===== config.mk =====
export PLATFORM = asap7
export DESIGN_NAME = packet_port_buffer_flat
export DESIGN_NICKNAME = d
export VERILOG_FILES = /design/src/rtl/router_pkg.sv /design/src/rtl/packet_port_buffer_if.sv /design/src/rtl/pkt_bank.sv /design/src/rtl/packet_port_buffer.sv /design/src/flat_wrapper.sv
export SDC_FILE = /design/constraint.sdc
export NUM_CORES = 1
export LEC_CHECK = 0
export ABC_AREA = 1
export BUFFER_PORTS_ARGS = -buffer_cell BUFx4_ASAP7_75t_R
export CORE_UTILIZATION = 55
export CORNER = BC
export DETAILED_ROUTE_END_ITERATION = 12
export PLACE_DENSITY = 0.76
export SYNTH_ARGS = -nofsm -noshare
export SYNTH_HDL_FRONTEND = slang
export SYNTH_SLANG_ARGS = --single-unit

===== constraint.sdc =====
# times in ps, capacitances in fF
create_clock -name clk1 -period 490 [get_ports clk1]
set_clock_uncertainty 15 [all_clocks]
set_input_delay 98 -clock clk1 [delete_from_list [all_inputs] [get_ports clk1]]
set_output_delay 98 -clock clk1 [all_outputs]
set_load 1 [all_outputs]

===== src/rtl/router_pkg.sv =====
`default_nettype none
// ============================================================================
// Module : router_pkg
// Shared types and defaults for the router output-port packet buffers.
// Rev    : 1.0
// ============================================================================
package router_pkg;

    localparam int c_TIMEOUT_CYC = 30;

    typedef enum logic [1:0] {
        ST_IDLE = 2'd0,
        ST_SEND = 2'd1,
        ST_GAP  = 2'd2
    } rd_state_t;

    typedef logic bank_idx_t;

endpackage
`default_nettype wire


===== src/rtl/packet_port_buffer_if.sv =====
`default_nettype none
// ============================================================================
// Module : packet_port_buffer_if
// Receiver write side and consumer read side of one output-port buffer.
// Rev    : 1.0
// ============================================================================
interface packet_port_buffer_if #(
    parameter int PTR_IN_SZ = 4,
    parameter int UWIDTH    = 8
);
    logic                 wen;
    logic [PTR_IN_SZ-1:0] waddr;
    logic [UWIDTH-1:0]    wdata;
    logic                 winc;
    logic                 wfull;
    logic                 read_enb;
    logic                 vld_out;
    logic [UWIDTH-1:0]    data_out;
    logic                 last_out;
    logic                 drop_err;
    logic                 timeout_err;

    modport slave (
        input  wen, waddr, wdata, winc, read_enb,
        output wfull, vld_out, data_out, last_out, drop_err, timeout_err
    );

    modport master (
        output wen, waddr, wdata, winc, read_enb,
        input  wfull, vld_out, data_out, last_out, drop_err, timeout_err
    );
endinterface
`default_nettype wire


===== src/rtl/pkt_bank.sv =====
`default_nettype none
// ============================================================================
// Module : pkt_bank
// One packet bank: byte storage, committed flag and length tracker.
// Rev    : 1.0
// ============================================================================
module pkt_bank
    import router_pkg::*;
#(
    parameter int PTR_IN_SZ = 4,
    parameter int UWIDTH    = 8
) (
    input  wire logic                 clk1,
    input  wire logic                 rst,
    input  wire logic                 i_wen,
    input  wire logic [PTR_IN_SZ-1:0] i_waddr,
    input  wire logic [UWIDTH-1:0]    i_wdata,
    input  wire logic                 i_commit,
    input  wire logic                 i_free,
    input  wire logic [PTR_IN_SZ-1:0] i_raddr,
    output logic      [UWIDTH-1:0]    o_rdata,
    output logic                      o_full,
    output logic                      o_full_nxt,
    output logic      [PTR_IN_SZ:0]   o_len,
    output logic      [PTR_IN_SZ:0]   o_len_nxt
);
    localparam int DEPTH = 2 ** PTR_IN_SZ;
    localparam int LW    = PTR_IN_SZ + 1;

    logic [UWIDTH-1:0] r_mem [DEPTH];
    logic              r_full;
    logic [LW-1:0]     r_len;
    logic [LW-1:0]     w_len_base;
    logic [LW-1:0]     w_waddr_p1;

    // Freeing restarts the length so a same-cycle write begins a new packet.
    assign w_len_base = i_free ? '0 : r_len;
    assign w_waddr_p1 = {1'b0, i_waddr} + LW'(1);
    assign o_len_nxt  = (i_wen && (w_waddr_p1 > w_len_base)) ? w_waddr_p1 : w_len_base;
    assign o_full_nxt = (r_full & ~i_free) | i_commit;

    assign o_rdata = r_mem[i_raddr];
    assign o_full  = r_full;
    assign o_len   = r_len;

    always_ff @(posedge clk1) begin
        if (!rst) begin
            r_full <= 1'b0;
            r_len  <= '0;
        end else begin
            r_full <= o_full_nxt;
            r_len  <= o_len_nxt;
        end
    end

    always_ff @(posedge clk1) begin
        if (i_wen) begin
            r_mem[i_waddr] <= i_wdata;
        end
    end
endmodule
`default_nettype wire


===== src/rtl/packet_port_buffer.sv =====
`default_nettype none
// ============================================================================
// Module : packet_port_buffer
// Ping-pong packet buffer for one router output port; PKT_BUF_TIMEOUT_EN adds a stall timeout.
// Rev    : 1.0
// ============================================================================
module packet_port_buffer
    import router_pkg::*;
#(
    parameter int PTR_IN_SZ   = 4,
    parameter int UWIDTH      = 8,
    parameter int TIMEOUT_CYC = c_TIMEOUT_CYC
) (
    input  wire logic           clk1,
    input  wire logic           rst,
    packet_port_buffer_if.slave bus
);
    localparam int LW = PTR_IN_SZ + 1;

    rd_state_t            r_state;
    rd_state_t            w_state_nxt;
    bank_idx_t            r_wb;
    bank_idx_t            r_rb;
    logic [PTR_IN_SZ-1:0] r_idx;
    logic                 r_wfull;
    logic                 r_drop_err;

    logic                 w_wb_full;
    logic                 w_wr_ok;
    logic                 w_commit;
    logic                 w_drop;
    logic                 w_free;
    logic                 w_accept;
    logic                 w_last;
    logic                 w_vld;
    logic                 w_stall_hit;
    logic [UWIDTH-1:0]    w_data;
    logic [1:0]           w_full;
    logic [1:0]           w_full_nxt;
    logic [LW-1:0]        w_len     [2];
    logic [LW-1:0]        w_len_nxt [2];
    logic [UWIDTH-1:0]    w_rdata   [2];

    // A bank released by the reader this cycle may be refilled in the same cycle.
    assign w_wb_full = w_full[r_wb] & ~(w_free & (r_rb == r_wb));
    assign w_wr_ok   = bus.wen & ~w_wb_full;
    assign w_commit  = bus.winc & ~w_wb_full & (w_len_nxt[r_wb] != '0);
    // Only the overflowing packet is lost; the committed packet stays intact.
    assign w_drop    = bus.winc & w_wb_full;

    for (genvar gi = 0; gi < 2; gi++) begin : g_bank
        pkt_bank #(
            .PTR_IN_SZ (PTR_IN_SZ),
            .UWIDTH    (UWIDTH)
        ) u_bank (
            .clk1       (clk1),
            .rst        (rst),
            .i_wen      (w_wr_ok & (r_wb == bank_idx_t'(gi))),
            .i_waddr    (bus.waddr),
            .i_wdata    (bus.wdata),
            .i_commit   (w_commit & (r_wb == bank_idx_t'(gi))),
            .i_free     (w_free & (r_rb == bank_idx_t'(gi))),
            .i_raddr    (r_idx),
            .o_rdata    (w_rdata[gi]),
            .o_full     (w_full[gi]),
            .o_full_nxt (w_full_nxt[gi]),
            .o_len      (w_len[gi]),
            .o_len_nxt  (w_len_nxt[gi])
        );
    end

    always_comb begin
        w_state_nxt = r_state;
        w_vld       = 1'b0;
        w_data      = '0;
        w_last      = 1'b0;
        w_accept    = 1'b0;
        w_free      = 1'b0;
        case (r_state)
            ST_IDLE: begin
                if (w_full[r_rb]) begin
                    w_state_nxt = ST_SEND;
                end
            end
            ST_SEND: begin
                w_vld  = 1'b1;
                w_data = w_rdata[r_rb];
                w_last = ({1'b0, r_idx} == (w_len[r_rb] - LW'(1)));
                if (bus.read_enb) begin
                    w_accept = 1'b1;
                    if (w_last) begin
                        w_free      = 1'b1;
                        w_state_nxt = ST_GAP;
                    end
                end else if (w_stall_hit) begin
                    w_free      = 1'b1;
                    w_state_nxt = ST_GAP;
                end
            end
            ST_GAP:  w_state_nxt = ST_IDLE;
            default: w_state_nxt = ST_IDLE;
        endcase
    end

    always_ff @(posedge clk1) begin
        if (!rst) begin
            r_state    <= ST_IDLE;
            r_wb       <= 1'b0;
            r_rb       <= 1'b0;
            r_idx      <= '0;
            r_wfull    <= 1'b0;
            r_drop_err <= 1'b0;
        end else begin
            r_state    <= w_state_nxt;
            r_wfull    <= w_full_nxt[0] & w_full_nxt[1];
            r_drop_err <= w_drop;
            if (w_commit) begin
                r_wb <= ~r_wb;
            end
            if (w_free) begin
                r_rb <= ~r_rb;
            end
            if (r_state == ST_IDLE) begin
                r_idx <= '0;
            end else if (w_accept) begin
                r_idx <= r_idx + 1'b1;
            end
        end
    end

`ifdef PKT_BUF_TIMEOUT_EN
    localparam int SW = $clog2(TIMEOUT_CYC + 1);

    logic [SW-1:0] r_stall;
    logic          r_timeout_err;

    assign w_stall_hit = (r_state == ST_SEND) & ~bus.read_enb & (r_stall == SW'(TIMEOUT_CYC - 1));

    always_ff @(posedge clk1) begin
        if (!rst) begin
            r_stall       <= '0;
            r_timeout_err <= 1'b0;
        end else begin
            r_timeout_err <= w_stall_hit;
            if ((r_state == ST_SEND) && !bus.read_enb && !w_stall_hit) begin
                r_stall <= r_stall + SW'(1);
            end else begin
                r_stall <= '0;
            end
        end
    end

    assign bus.timeout_err = r_timeout_err;
`else
    // Constant-false stall: TIMEOUT_CYC only matters when the counter is built.
    assign w_stall_hit     = (TIMEOUT_CYC < 0);
    assign bus.timeout_err = 1'b0;
`endif

    assign bus.vld_out  = w_vld;
    assign bus.data_out = w_data;
    assign bus.last_out = w_last;
    assign bus.wfull    = r_wfull;
    assign bus.drop_err = r_drop_err;
endmodule
`default_nettype wire


===== src/flat_wrapper.sv =====
// flat-port wrapper written by rule: the top's interface ports become plain ports
module packet_port_buffer_flat import router_pkg::*;
#(
    parameter int PTR_IN_SZ   = 4,
    parameter int UWIDTH      = 8,
    parameter int TIMEOUT_CYC = c_TIMEOUT_CYC
)
  (clk1, rst, bus_wen, bus_waddr, bus_wdata, bus_winc, bus_read_enb, bus_wfull, bus_vld_out, bus_data_out, bus_last_out, bus_drop_err, bus_timeout_err);
  packet_port_buffer_if #(.PTR_IN_SZ(PTR_IN_SZ), .UWIDTH(UWIDTH)) bus_i ();
  input  wire logic clk1;
  input  wire logic rst;
  input wire logic [$bits(bus_i.wen)-1:0] bus_wen;
  input wire logic [$bits(bus_i.waddr)-1:0] bus_waddr;
  input wire logic [$bits(bus_i.wdata)-1:0] bus_wdata;
  input wire logic [$bits(bus_i.winc)-1:0] bus_winc;
  input wire logic [$bits(bus_i.read_enb)-1:0] bus_read_enb;
  output wire logic [$bits(bus_i.wfull)-1:0] bus_wfull;
  output wire logic [$bits(bus_i.vld_out)-1:0] bus_vld_out;
  output wire logic [$bits(bus_i.data_out)-1:0] bus_data_out;
  output wire logic [$bits(bus_i.last_out)-1:0] bus_last_out;
  output wire logic [$bits(bus_i.drop_err)-1:0] bus_drop_err;
  output wire logic [$bits(bus_i.timeout_err)-1:0] bus_timeout_err;
  assign bus_i.wen = bus_wen;
  assign bus_i.waddr = bus_waddr;
  assign bus_i.wdata = bus_wdata;
  assign bus_i.winc = bus_winc;
  assign bus_i.read_enb = bus_read_enb;
  assign bus_wfull = bus_i.wfull;
  assign bus_vld_out = bus_i.vld_out;
  assign bus_data_out = bus_i.data_out;
  assign bus_last_out = bus_i.last_out;
  assign bus_drop_err = bus_i.drop_err;
  assign bus_timeout_err = bus_i.timeout_err;
  packet_port_buffer #(.PTR_IN_SZ(PTR_IN_SZ), .UWIDTH(UWIDTH), .TIMEOUT_CYC(TIMEOUT_CYC)) u_core (.clk1(clk1), .rst(rst), .bus(bus_i));
endmodule

Word-level counts from Yosys, hierarchy flattened
Memory sizes are Yosys's and may differ from the RTL's. A register that Yosys moved wholly into a read port is not among the register bits.
Cells that the tools add are included.
Cells by class
  add/sub/neg operators: 3
  bitwise logic cells: 26
  magnitude comparators: 6
  reduce and logical (&&, ||, !) cells: 6
  multiplexer cells: 37
  equality and inequality tests: 6
Operator list (count)
  $mux 5: 10
  $mux 8: 4
  $mux 4: 4
  $and 1x1->1: 15
  $mux 1: 15
  $gt 5x5->1: 2
  $not 1->1: 7
  $mux 2: 3
  $add 4x1->5 const B: 1
  $eq 4x5->1: 1
  $reduce_bool 5->1: 1
  $sub 5x1->5 const B: 1
  $add 4x1->4 const B: 1
  $ge 2x2->1 const B: 2
  $lt 1x2->1 const B: 2
  $ne 2x1->1 const B: 2
  $not 1->2: 2
  $pmux 2 s2: 1
  $reduce_and 3->1: 1
  $eq 2x1->1 const B: 1
  $logic_and 1x1->1: 2
  $logic_not 2->1: 1
  $ne 2x2->1 const B: 1
  $or 1x1->1: 2
  2 further kinds: 2
Storage, ports and cells
  bits in registers: 22
  output and inout port bits: 13
  memory bits (writable): 256
  input port bits: 17
  memories kept: 2
Memory list
  u_core.g_bank[0].u_bank.r_mem: words 16, bits a word 8, read ports 1, clocked after memory_dff 1, wr ports 1, RTL line pkt_bank.sv:30  | logic [UWIDTH-1:0] r_mem [DEPTH];
  u_core.g_bank[1].u_bank.r_mem: words 16, bits a word 8, read ports 1, clocked after memory_dff 1, wr ports 1, RTL line pkt_bank.sv:30

Logic depth before layout (Yosys ltp)
Gate-level depths: netlist (run 1).
  word-level depth: 25
  mapped depth: 23
  depth with buffers taken out: 21

Hierarchy
From an unflattened synthesis (run 1), not the netlist that was laid out.
Unflattened totals
  cell total of the unflattened synthesis: 1634
  area, all modules: 204.207 um^2
Modules (own cells, without submodules)
  pkt_bank at u_core.g_bank[1].u_bank: area an instance 93.574 um^2, instances 1, cells an instance 736, sequential area each 39.074 um^2
  pkt_bank at u_core.g_bank[0].u_bank: area an instance 93.502 um^2, instances 1, cells an instance 737, sequential area each 39.074 um^2
  packet_port_buffer: area an instance 17.132 um^2, instances 1, cells an instance 161, sequential area each 2.916 um^2

Worst setup path after synthesis (run 1)
No wires, ideal clock.
  kind: register -> register
  from: register u_core.r_rb
  to: register u_core.r_wb
  library setup time: 15.1 ps
  buffers on the path: 2
  stages on the path, launching flop included: 23
  path slack: 115.6 ps
  required time: 459.9 ps
  arrival time: 344.3 ps
  cell sequence: DFFHQNx1 -> BUFx12f -> INVx8 -> NAND2x2 -> NAND2x2 -> NOR2x1 -> OAI21x1 -> AND2x2 -> OAI21x1 -> NOR2x2 -> NAND3x1 -> AND2x2 -> INVx1 -> AND3x1 -> BUFx6f -> INVx2 -> AOI21x1 -> NOR2x1 -> AO21x1 -> NOR2x1 -> AOI21x1 -> AND2x2 -> NOR2x2
On the way
  longest elaborated chain between the ends: 22
  elaborated cells on any way between the ends: 34
  classes of those cells: add/sub: 1; order compare: 2; eq/ne: 2; mux: 13; bitwise: 13; reduce/logical: 3
RTL lines
  start: declaration: RTL line packet_port_buffer.sv:23  | bank_idx_t r_rb;
  start signal: assignment: RTL line packet_port_buffer.sv:121  | r_rb <= ~r_rb;
  parallel branches: the longest is 21 deep, another holds $sub 5x1->5
  $and 1x1->1 (*): RTL line packet_port_buffer.sv:47  | assign w_commit = bus.winc & ~w_wb_full & (w_len_nxt[r_wb] != '0);
  end signal: assignment: RTL line packet_port_buffer.sv:118  | r_wb <= ~r_wb;
  end: declaration: RTL line packet_port_buffer.sv:22  | bank_idx_t r_wb;
Every way passes the cells marked *. The select of a mux whose other input is x is not followed.
A chain may end at the register's enable or synchronous reset.

==> run metrics, run 1 <==
worst endpoint required time 377 ps; hold_sp bus_winc; Critical Path Start Type flop; r2r setup slk 35 ps; share of cells above drive strength 1 28.5%; # diodes 0; Setup Buffers After CTS 0; fin util a little under three fifths; Mapped Area ~210 um2; top_reg_cell synth DFFHQNx1; WL final ~4100 um; full die area 455 um2; Worst R2R Path Depth 18; WL M3 between 1500 and 2000 um; Slew @ Worst Pin 343 ps; GRT Total Usage 10.9%; critical path fanouts, max 128; Final min period slightly above 500 ps; GP Congestion 0.594; sequential area share after synthesis 40.0%; Tot Pwr 3.40 mW; final setup TNS -188 ps; RSZ-0062 raised after global routing false; total grt overflow 0; Max VDD drop 0.00338 V; Setup Crit Path Kind reg2out; I/O pin count 30; top-count cell post-synth AO21x1; logic gate share of total power 30.8%; violated checks slew limit, setup timing; Hold Vio Cnt, Final 0; std cell rows 71; worst r2r src u_core.r_rb; max-slew violations 31; internal power about 2.4 mW; largest net degree at the start of global routing 129; CTS resizes 0; asr flop ratio synth 0%; vias in the first global route approximately 12,000; worst-case clock buffer depth 3; Syn Nets 1,625; die height 21.3 um; H-Tree Depth 2; Switching Share between 20 and 30%; yosys warns 1; sequential fraction of design power 48.3%; Clock power frac 20.8%; LEAKAGE 141 nW; global-route wire length before repair 6500 um; M2 WL 1650 um; Yosys top cell area share 40.0%; I/O Buffers 28; Die X about 21 um; Starting Density roughly 56%; DRT Pass-1 Iters 4; Vias 13,900; HP Class in2reg; DR WL M4 approximately 420 um; post-synth cell types 29; syn avg cell area 0.128 um2; top cells by area, synth DFFHQNx1, AO21x1, OA21x2; detailed placement HPWL 2590 um; number of hold buffers added after cts 0; CTS clk-pin slew, worst paths 12 ps; Net Switching between 0.9 and 1 mW; Crit. End Element output port; placed inst area 205 um2; Root Buffer BUFx4; Iteration-0 DRC Markers 302; post-place setup slack 39.4 ps; DRC 0; outcome finished with violations; Clock Sinks between 200 and 300; DR vias/cell 8.06; core area 370 um2; post-route antenna net violation count 0; Net count, final roughly 1,600; TritonCTS Buffers 34; wire per inst around 2.4 um; hold depth 2; CTS tree done; Area Growth Syn to Fin 3.42%; Worst-Skew Late Latency 71 ps; power per cell area 16,000 nW/um2; Yosys top cell by area DFFHQNx1; synthesized instance count 1,608; design area 213 um2; # fillers 1,896; count of final setup violators 8; Slew headroom -7.18%; Max Cap Violations 0; crit share post-route 106%; final setup margin -27.5 ps; R2R Path End u_core.g_bank[1].u_bank.r_mem[2][0]; Synth Register Bits approximately 280; fmax 1.93 GHz; Commonest cells post-synth AO21x1, NAND2x1, DFFHQNx1, OA21x2, BUFx2; worst path arrival time between 400 and 500 ps; hold worst-path end u_core.bus.drop_err
-- area by class of cell --
type	instances	area, um2	share of cell area, %
clock buffers	55	7.71	3.63
clock inverters	4	0.379	0.178
inverters	52	2.51	1.18
multi-input cells	1150	111	52.3
flip-flops and latches	282	82.2	38.7
well taps	142	4.14	1.95
tie cells	1	0.0437	0.0206
repair buffers	44	4.49	2.11
-- stage by stage --
step	hold slack, ps	instances
4_1_cts	26.4	1730
6_report	29.1	1730
2_1_floorplan	28.3	1608
3_5_place_dp	29.0	1671
5_1_grt	23.8	1730
3_3_place_gp	29.2	1671
-- worst max path at each step --
| stage | cells after the start | start | end |
|---|---|---|---|
| 2_1_floorplan | 22 | u_core.r_rb | u_core.r_wb |
| 3_3_place_gp | 20 | u_core.r_rb | u_core.r_wb |
| 3_5_place_dp | 19 | u_core.r_rb | u_core.r_wb |
| 4_1_cts | 20 | u_core.r_rb | u_core.r_wb |
| 5_1_grt | 8 | flop | bus_data_out[7] |
| 6_report | 8 | flop | bus_data_out[2] |
-- cells by family (layout without fill, tap and decap cells) --
kind of cell,Yosys count,in the layout,share of synthesized area (%)
xor+xnor,3,3,0.234
buf+inv,175,155,5.93
flops,282,282,40.0
compound gates,695,695,32.9
simple gates,452,452,21.0
other cells,1,1,0.0213
-- sequential cells by signal, indices dropped and copies added (netlist names), named ones only --
name	cells
u_core.r_idx	4
u_core.r_rb	1
u_core.g_bank.u_bank.o_len	10
u_core.r_wb	1
u_core.r_state	2
u_core.g_bank.u_bank.r_mem	256
u_core.bus.wfull	1
u_core.bus.drop_err	1
u_core.g_bank.u_bank.o_full	2
-- layer usage --
metal	part of all wire, %	global-route usage (%)
M3	48	21.8
M2	40	27.4
M7	0	0
M6	0.024	0
M4	10	2.19
M5	1.5	1.63
-- cells in the final DEF (no fill, tap or decap), drive strengths merged, types with 8 or more instances in the layout --
master | Yosys | final
DFFHQN | 282 | 282
NAND3 | 8 | 8
AND2 | 18 | 18
AOI21 | 57 | 57
NAND2 | 354 | 354
BUF | 123 | 99
AO21 | 328 | 328
OAI21 | 22 | 22
AND3 | 32 | 32
NOR2 | 34 | 34
OA21 | 280 | 280
INV | 52 | 56
-- power groups by stage --
stage                     registers, mW  logic [mW]  clock network, mW
after floorplan                    1.65       0.962                  0
after global placement             1.67        1.03                  0
after detailed placement           1.67        1.04                  0
after CTS                          1.64        1.05              0.711
after global routing               1.66        1.09              0.739
final                              1.64        1.05              0.707
-- worst max-delay path: stages, from the launching register on --
cell and delay, ps:
DFFHQNx2 48, BUFx6f 33, AO21x1 47, AO21x1 17, AO21x1 17, AOI21x1 10
OA21x2 20, OA21x2 17, BUFx4 18
Note: power is estimated with default switching activity, not from simulation.
==> run 2, diff against run 1 <==
Settings changed: CTS_CLUSTER_DIAMETER from default to 25, REMOVE_ABC_BUFFERS from default to 1.
==> run metrics, run 2 (synthesis results as in run 1) <==
outcome complete, no violations (was finished with violations); GRT Total Usage 10.7% (was 10.9%); crit share post-route 94.2% (was 106%); Final min period 461 ps (was 518 ps); std cell rows 71 (unchanged); Die X 21.3 um (unchanged); Reg with most FFs u_core.g_bank.u_bank.r_mem (unchanged); full die area 455 um2 (unchanged); Max VDD drop 0.00390 V (was 0.00338 V); R2R Path End u_core.g_bank[1].u_bank.o_full (was u_core.g_bank[1].u_bank.r_mem[2][0]); Slew headroom 41.7% (was -7.18%); CTS tree done (unchanged); Switching Share 27.9% (was 28.3%); r2r setup slk 34 ps (was 35 ps); # fillers 1,901 (was 1,896); Max Cap Violations 0 (unchanged); die height 21.3 um (unchanged); Worst path top cell family by delay compound AO/OA/AOI/OAI gates (unchanged); M2 WL 1610 um (was 1650 um); number of hold buffers added after cts 0 (unchanged); global-route wire length before repair 6310 um (was 6500 um); # diodes 0 (unchanged); total grt overflow 0 (unchanged); worst-case clock buffer depth 3 (unchanged); CP Capture Point bus_data_out[3] (was bus_data_out[2]); logic gate share of total power 30.7% (was 30.8%); Starting Density 55.7% (unchanged); GP Congestion 0.592 (was 0.594); final setup TNS 0 ps (was -188 ps); DR vias/cell 7.91 (was 8.06); most frequent cells in the layout AO21x1, NAND2x1, DFFHQNx1, OA21x2, AOI21x1 (unchanged); Vias 13,700 (was 13,900); fin util 57.5% (was 57.6%); wire per inst 2.38 um (was 2.39 um); CTS resizes 0 (unchanged); max-slew violations 0 (was 31); I/O pin count 30 (unchanged); Net Switching 0.945 mW (was 0.960 mW); post-route antenna net violation count 0 (unchanged); Critical Path Start Type flop (unchanged); share of cells above drive strength 1 28.3% (was 28.5%); Crit. End Element output port (unchanged); sequential fraction of design power 48.3% (about the same); DR WL M4 419 um (was 424 um); Worst-Skew Late Latency 73 ps (was 71 ps); fmax 2.17 GHz (was 1.93 GHz); worst r2r src u_core.r_rb (unchanged); Setup Buffers After CTS 0 (unchanged); Buf+Inv Stages, Crit Path 2 (unchanged); DRC 0 (unchanged); max FFs per register 256 (unchanged); Root Buffer BUFx4 (unchanged); Slew @ Worst Pin 187 ps (was 343 ps); internal power 2.45 mW (was 2.43 mW); LEAKAGE 141 nW (about the same); power per cell area 16,000 nW/um2 (about the same); most common cell after layout, fill and taps aside AO21x1 (unchanged); TritonCTS Buffers 34 (unchanged); core area 370 um2 (unchanged); Hold Vio Cnt, Final 0 (unchanged); WL final 4120 um (was 4140 um); Critical Path Slowest Stage Cell DFFHQNx2 (unchanged); post-place setup slack 34.9 ps (was 39.4 ps); Iteration-0 DRC Markers 367 (was 302); Setup Crit Path Kind reg2out (unchanged); instance count on the critical path 8 (unchanged); detailed placement HPWL 2630 um (was 2590 um); Clock power frac 21.0% (was 20.8%); I/O Buffers 28 (unchanged); H-Tree Depth 2 (unchanged); Net count, final 1,579 (was 1,582); worst path cell trace BUFx6f > AO21x1 > AO21x1 > AO21x1 > AOI21x1 > OA21x2 > OA21x2 > BUFx4 (unchanged); vias in the first global route 11,900 (was 12,300); final setup margin 28.6 ps (was -27.5 ps); worst path arrival time 348 ps (was 405 ps); Area Growth Syn to Fin 3.35% (was 3.42%); HP Class in2reg (unchanged); CTS clk-pin slew, worst paths 12 ps (about the same); DRT Pass-1 Iters 4 (unchanged); count of final setup violators 0 (was 8); Tot Pwr 3.39 mW (was 3.40 mW); WL M3 2020 um (was 2000 um); crit-path max cell delay 48 ps (about the same); Worst R2R Path Depth 20 (was 18); largest net degree at the start of global routing 129 (unchanged); worst endpoint required time 377 ps (about the same); critical path fanouts, max 128 (unchanged); most used cell, CP AO21x1 (unchanged); Clock Sinks 282 (unchanged); RSZ-0062 raised after global routing false (unchanged); WHS 28.1 ps (was 29.1 ps)
[run 2: cell count changes in the layout (fill, tap and decap cells not counted), sizes merged]
cell,change
BUF,-3
INV,-1
[run 2: cell type report]
cell class	count	area, um2	share of cell area (%)
Clock buffer	55	7.93	3.73
Clock inverter	3	0.219	0.103
Inverter	52	2.51	1.18
Multi-Input combinational cell	1150	111	52.3
Sequential cell	282	82.2	38.7
Tap cell	142	4.14	1.95
Tie cell	1	0.0437	0.0206
Timing Repair Buffer	41	4.29	2.02
[run 2: power by group through the flow]
stage          registers, mW  logic (mW)  clock network (mW)
2_1_floorplan           1.65       0.932                   0
3_3_place_gp            1.67        1.03                   0
3_5_place_dp            1.67        1.04                   0
4_1_cts                 1.64        1.04               0.717
5_1_grt                 1.66        1.08               0.745
6_report                1.64        1.04               0.712
[run 2: stage by stage]
step	std cells	instance area, um2
floorplan	1485	196
global placement	1668	204
detailed placement	1668	204
CTS	1726	213
global route	1726	213
finish	1726	213
[run 2: layer usage]
layer	vias up	global-route usage, %	share of wire (%)
M7	-	0	0
M5	0	1.63	1.5
M2	7574	26.1	39
M1	5321	-	-
M6	0	0	0
M4	63	2.60	10
M3	702	21.9	49
[run 2: worst min path at each step]
stage | startpoint | endpoint | slack, ps | cells after the start
3_5_place_dp | u_core.g_bank[0].u_bank.r_mem[11][5] | u_core.g_bank[0].u_bank.r_mem[11][5] | 29 | 2
6_report | bus_winc | u_core.bus.drop_err | 28 | 2
5_1_grt | bus_winc | u_core.bus.drop_err | 23 | 2
3_3_place_gp | u_core.g_bank[1].u_bank.r_mem[7][4] | u_core.g_bank[1].u_bank.r_mem[7][4] | 29 | 2
2_1_floorplan | u_core.g_bank[0].u_bank.r_mem[11][0] | u_core.g_bank[0].u_bank.r_mem[11][0] | 28 | 2
4_1_cts | bus_winc | u_core.bus.drop_err | 25 | 2
==> run 3, diff against run 2 <==
Settings changed: ABC_AREA 1 to default.
==> run metrics, run 3 <==
outcome complete, no violations (unchanged); I/O Buffers 28 (unchanged); max FFs per register 256 (unchanged); critical path fanouts, max 69 (was 128); WL final 3990 um (was 4120 um); max-slew violations 0 (unchanged); largest net degree at the start of global routing 70 (was 129); Starting Density 55.7% (about the same); global-route wire length before repair 6250 um (was 6310 um); Slew headroom 38.7% (was 41.7%); LEAKAGE 141 nW (about the same); crit share post-route 96.1% (was 94.2%); # fillers 1,891 (was 1,901); RSZ-0062 raised after global routing false (unchanged); DRT Pass-1 Iters 5 (was 4); Synth Register Bits 282 (unchanged); hold depth 1 (was 2); Root Buffer BUFx4 (unchanged); full die area 456 um2 (was 455 um2); Die X 21.3 um (about the same); Hold Vio Cnt, Final 0 (unchanged); # diodes 0 (unchanged); most frequent cells in the layout NAND2x1, DFFHQNx1, OA21x2, INVx1, OA211x2 (was AO21x1, NAND2x1, DFFHQNx1, OA21x2, AOI21x1); die height 21.3 um (about the same); Worst R2R Path Depth 11 (was 20); design area 211 um2 (was 213 um2); placed cell count 1,691 (was 1,668); Yosys top cell area share 39.9% (was 40.0%); Net count, final 1,603 (was 1,579); asr flop ratio synth 0% (unchanged); Commonest cells post-synth NAND2x1, DFFHQNx1, OA21x2, INVx1, OA211x2 (was AO21x1, NAND2x1, DFFHQNx1, OA21x2, BUFx2); Final min period 471 ps (was 461 ps); worst r2r src u_core.r_rb (unchanged); post-place setup slack 52.1 ps (was 34.9 ps); worst-case clock buffer depth 3 (unchanged); core area 370 um2 (unchanged); Yosys top cell by area DFFHQNx1 (unchanged); worst path cell trace BUFx6f > OA211x2 > OR3x1 > AND3x1 > OR3x1 > AND3x1 > BUFx4 (was BUFx6f > AO21x1 > AO21x1 > AO21x1 > AOI21x1 > OA21x2 > OA21x2 > BUFx4); GRT Total Usage 10.5% (was 10.7%); hold_sp u_core.r_state[1] (was bus_winc); DRC 0 (unchanged); CTS tree done (unchanged); detailed placement HPWL 2450 um (was 2630 um); top_reg_cell synth DFFHQNx1 (unchanged); post-route antenna net violation count 0 (unchanged); power per cell area 14,600 nW/um2 (was 16,000 nW/um2); WL M3 1850 um (was 2020 um); WHS 28.5 ps (was 28.1 ps); GP Congestion 0.575 (was 0.592); Critical Path Slowest Stage Cell DFFHQNx3 (was DFFHQNx2); fin util 57.0% (was 57.5%); wire per inst 2.28 um (was 2.38 um); I/O pin count 30 (unchanged); top cells by area, synth DFFHQNx1, NAND2x1, OA21x2 (was DFFHQNx1, AO21x1, OA21x2); final setup TNS 0 ps (unchanged); Area Growth Syn to Fin 2.33% (was 3.35%); sequential area share after synthesis 39.9% (was 40.0%); Crit. End Element output port (unchanged); crit-path max cell delay 75 ps (was 48 ps); Vias 13,800 (was 13,700); final setup margin 19.0 ps (was 28.6 ps); syn avg cell area 0.124 um2 (was 0.128 um2); HP Class reg2reg (was in2reg); worst path arrival time 358 ps (was 348 ps); yosys warns 1 (unchanged); Tot Pwr 3.07 mW (was 3.39 mW); DR WL M4 433 um (was 419 um); share of cells above drive strength 1 34.1% (was 28.3%); H-Tree Depth 2 (unchanged); most common cell after layout, fill and taps aside NAND2x1 (was AO21x1); placed inst area 202 um2 (was 204 um2); R2R Path End u_core.g_bank[1].u_bank.r_mem[0][5] (was u_core.g_bank[1].u_bank.o_full); CTS resizes 0 (unchanged); synthesized instance count 1,662 (was 1,608); Slew @ Worst Pin 196 ps (was 187 ps); CTS clk-pin slew, worst paths 12 ps (about the same); Iteration-0 DRC Markers 376 (was 367); hold worst-path end u_core.r_state[0] (was u_core.bus.drop_err); Max Cap Violations 0 (unchanged); std cell rows 71 (unchanged); M2 WL 1630 um (was 1610 um); Mapped Area 206 um2 (about the same); Critical Path Start Type flop (unchanged); Setup Crit Path Kind reg2out (unchanged); Reg with most FFs u_core.g_bank.u_bank.r_mem (unchanged); number of hold buffers added after cts 0 (unchanged); final cell count without fillers 1,752 (was 1,726); r2r setup slk 46 ps (was 34 ps); post-synth cell types 36 (was 29); Worst-Skew Late Latency 71 ps (was 73 ps); Max VDD drop 0.00388 V (was 0.00390 V); count of final setup violators 0 (unchanged); Clock Sinks 282 (unchanged); Setup Buffers After CTS 0 (unchanged); TritonCTS Buffers 35 (was 34); DR vias/cell 7.89 (was 7.91); total grt overflow 0 (unchanged); vias in the first global route 12,200 (was 11,900); worst endpoint required time 377 ps (about the same); fmax 2.12 GHz (was 2.17 GHz); top-count cell post-synth NAND2x1 (was AO21x1)
==> run 3: cell types whose count changed after synthesis, sizes merged, moves of 15 or more <==
cell / delta
NOR2: -26
OR3: +100
AO21: -294
OA211: +137
BUF: +32
AND3: +28
AOI21: -53
INV: +99
OAI21: -15
NAND2: +32
==> run 3: cell families (layout without fill, tap and decap cells) <==
| logic type | Yosys count | after routing | share of synthesized area (%) |
|---|---|---|---|
| and+or+nand+nor | 595 | 595 | 25.5 |
| AOI/OAI and AO/OA | 470 | 470 | 24.7 |
| buffers and inverters | 306 | 254 | 9.17 |
| DFF | 282 | 282 | 39.9 |
| xor gates and xnor gates | 7 | 7 | 0.552 |
| adders and majority gates | 1 | 1 | 0.0637 |
| other | 1 | 1 | 0.0212 |
==> run 3: power by group <==
group          internal (mW)  leakage [nW]  switching [mW]
clock                  0.429          7.20           0.314
sequential              1.30          39.3           0.182
combinational          0.535          94.0           0.307
total                   2.26           141           0.803
==> run 3: final cells by class <==
type	count	area, um2	share of cell area, %
timing repair buffer	42	4.20	1.99
multi-input combinational	1073	105	49.7
tap	142	4.14	1.97
clock inverter	1	0.0729	0.0346
tie	1	0.0437	0.0208
inverter	151	6.62	3.14
sequential	282	82.3	39.1
clock buffer	60	8.62	4.09
==> run 3: critical path: cells and delay by family (launching register included) <==
| family | cells | cell delay (ps) |
|---|---|---|
| flops | 1 | 75 |
| simple gates | 4 | 75 |
| buf+inv | 2 | 53 |
| compound gates | 1 | 46 |
==> run 3: worst max-delay path by stage <==
stage,startpoint,endpoint,cells after the start
2_1_floorplan,flop,bus_data_out[1],5
3_3_place_gp,bus_waddr[0],u_core.g_bank[1].u_bank.o_full,13
3_5_place_dp,u_core.r_rb,u_core.g_bank[1].u_bank.r_mem[0][5],11
4_1_cts,flop,bus_data_out[5],7
5_1_grt,flop,bus_data_out[5],7
6_report,flop,bus_data_out[0],7
==> run 3: metal layers <==
| metal | track usage [%] | vias to the layer above | share of wire, % |
|---|---|---|---|
| M3 | 20.3 | 809 | 46 |
| M4 | 2.37 | 77 | 11 |
| M1 | - | 5375 | - |
| M5 | 1.80 | 2 | 1.8 |
| M6 | 0 | 0 | 0.025 |
| M2 | 26.5 | 7560 | 41 |
| M7 | 0 | - | 0 |
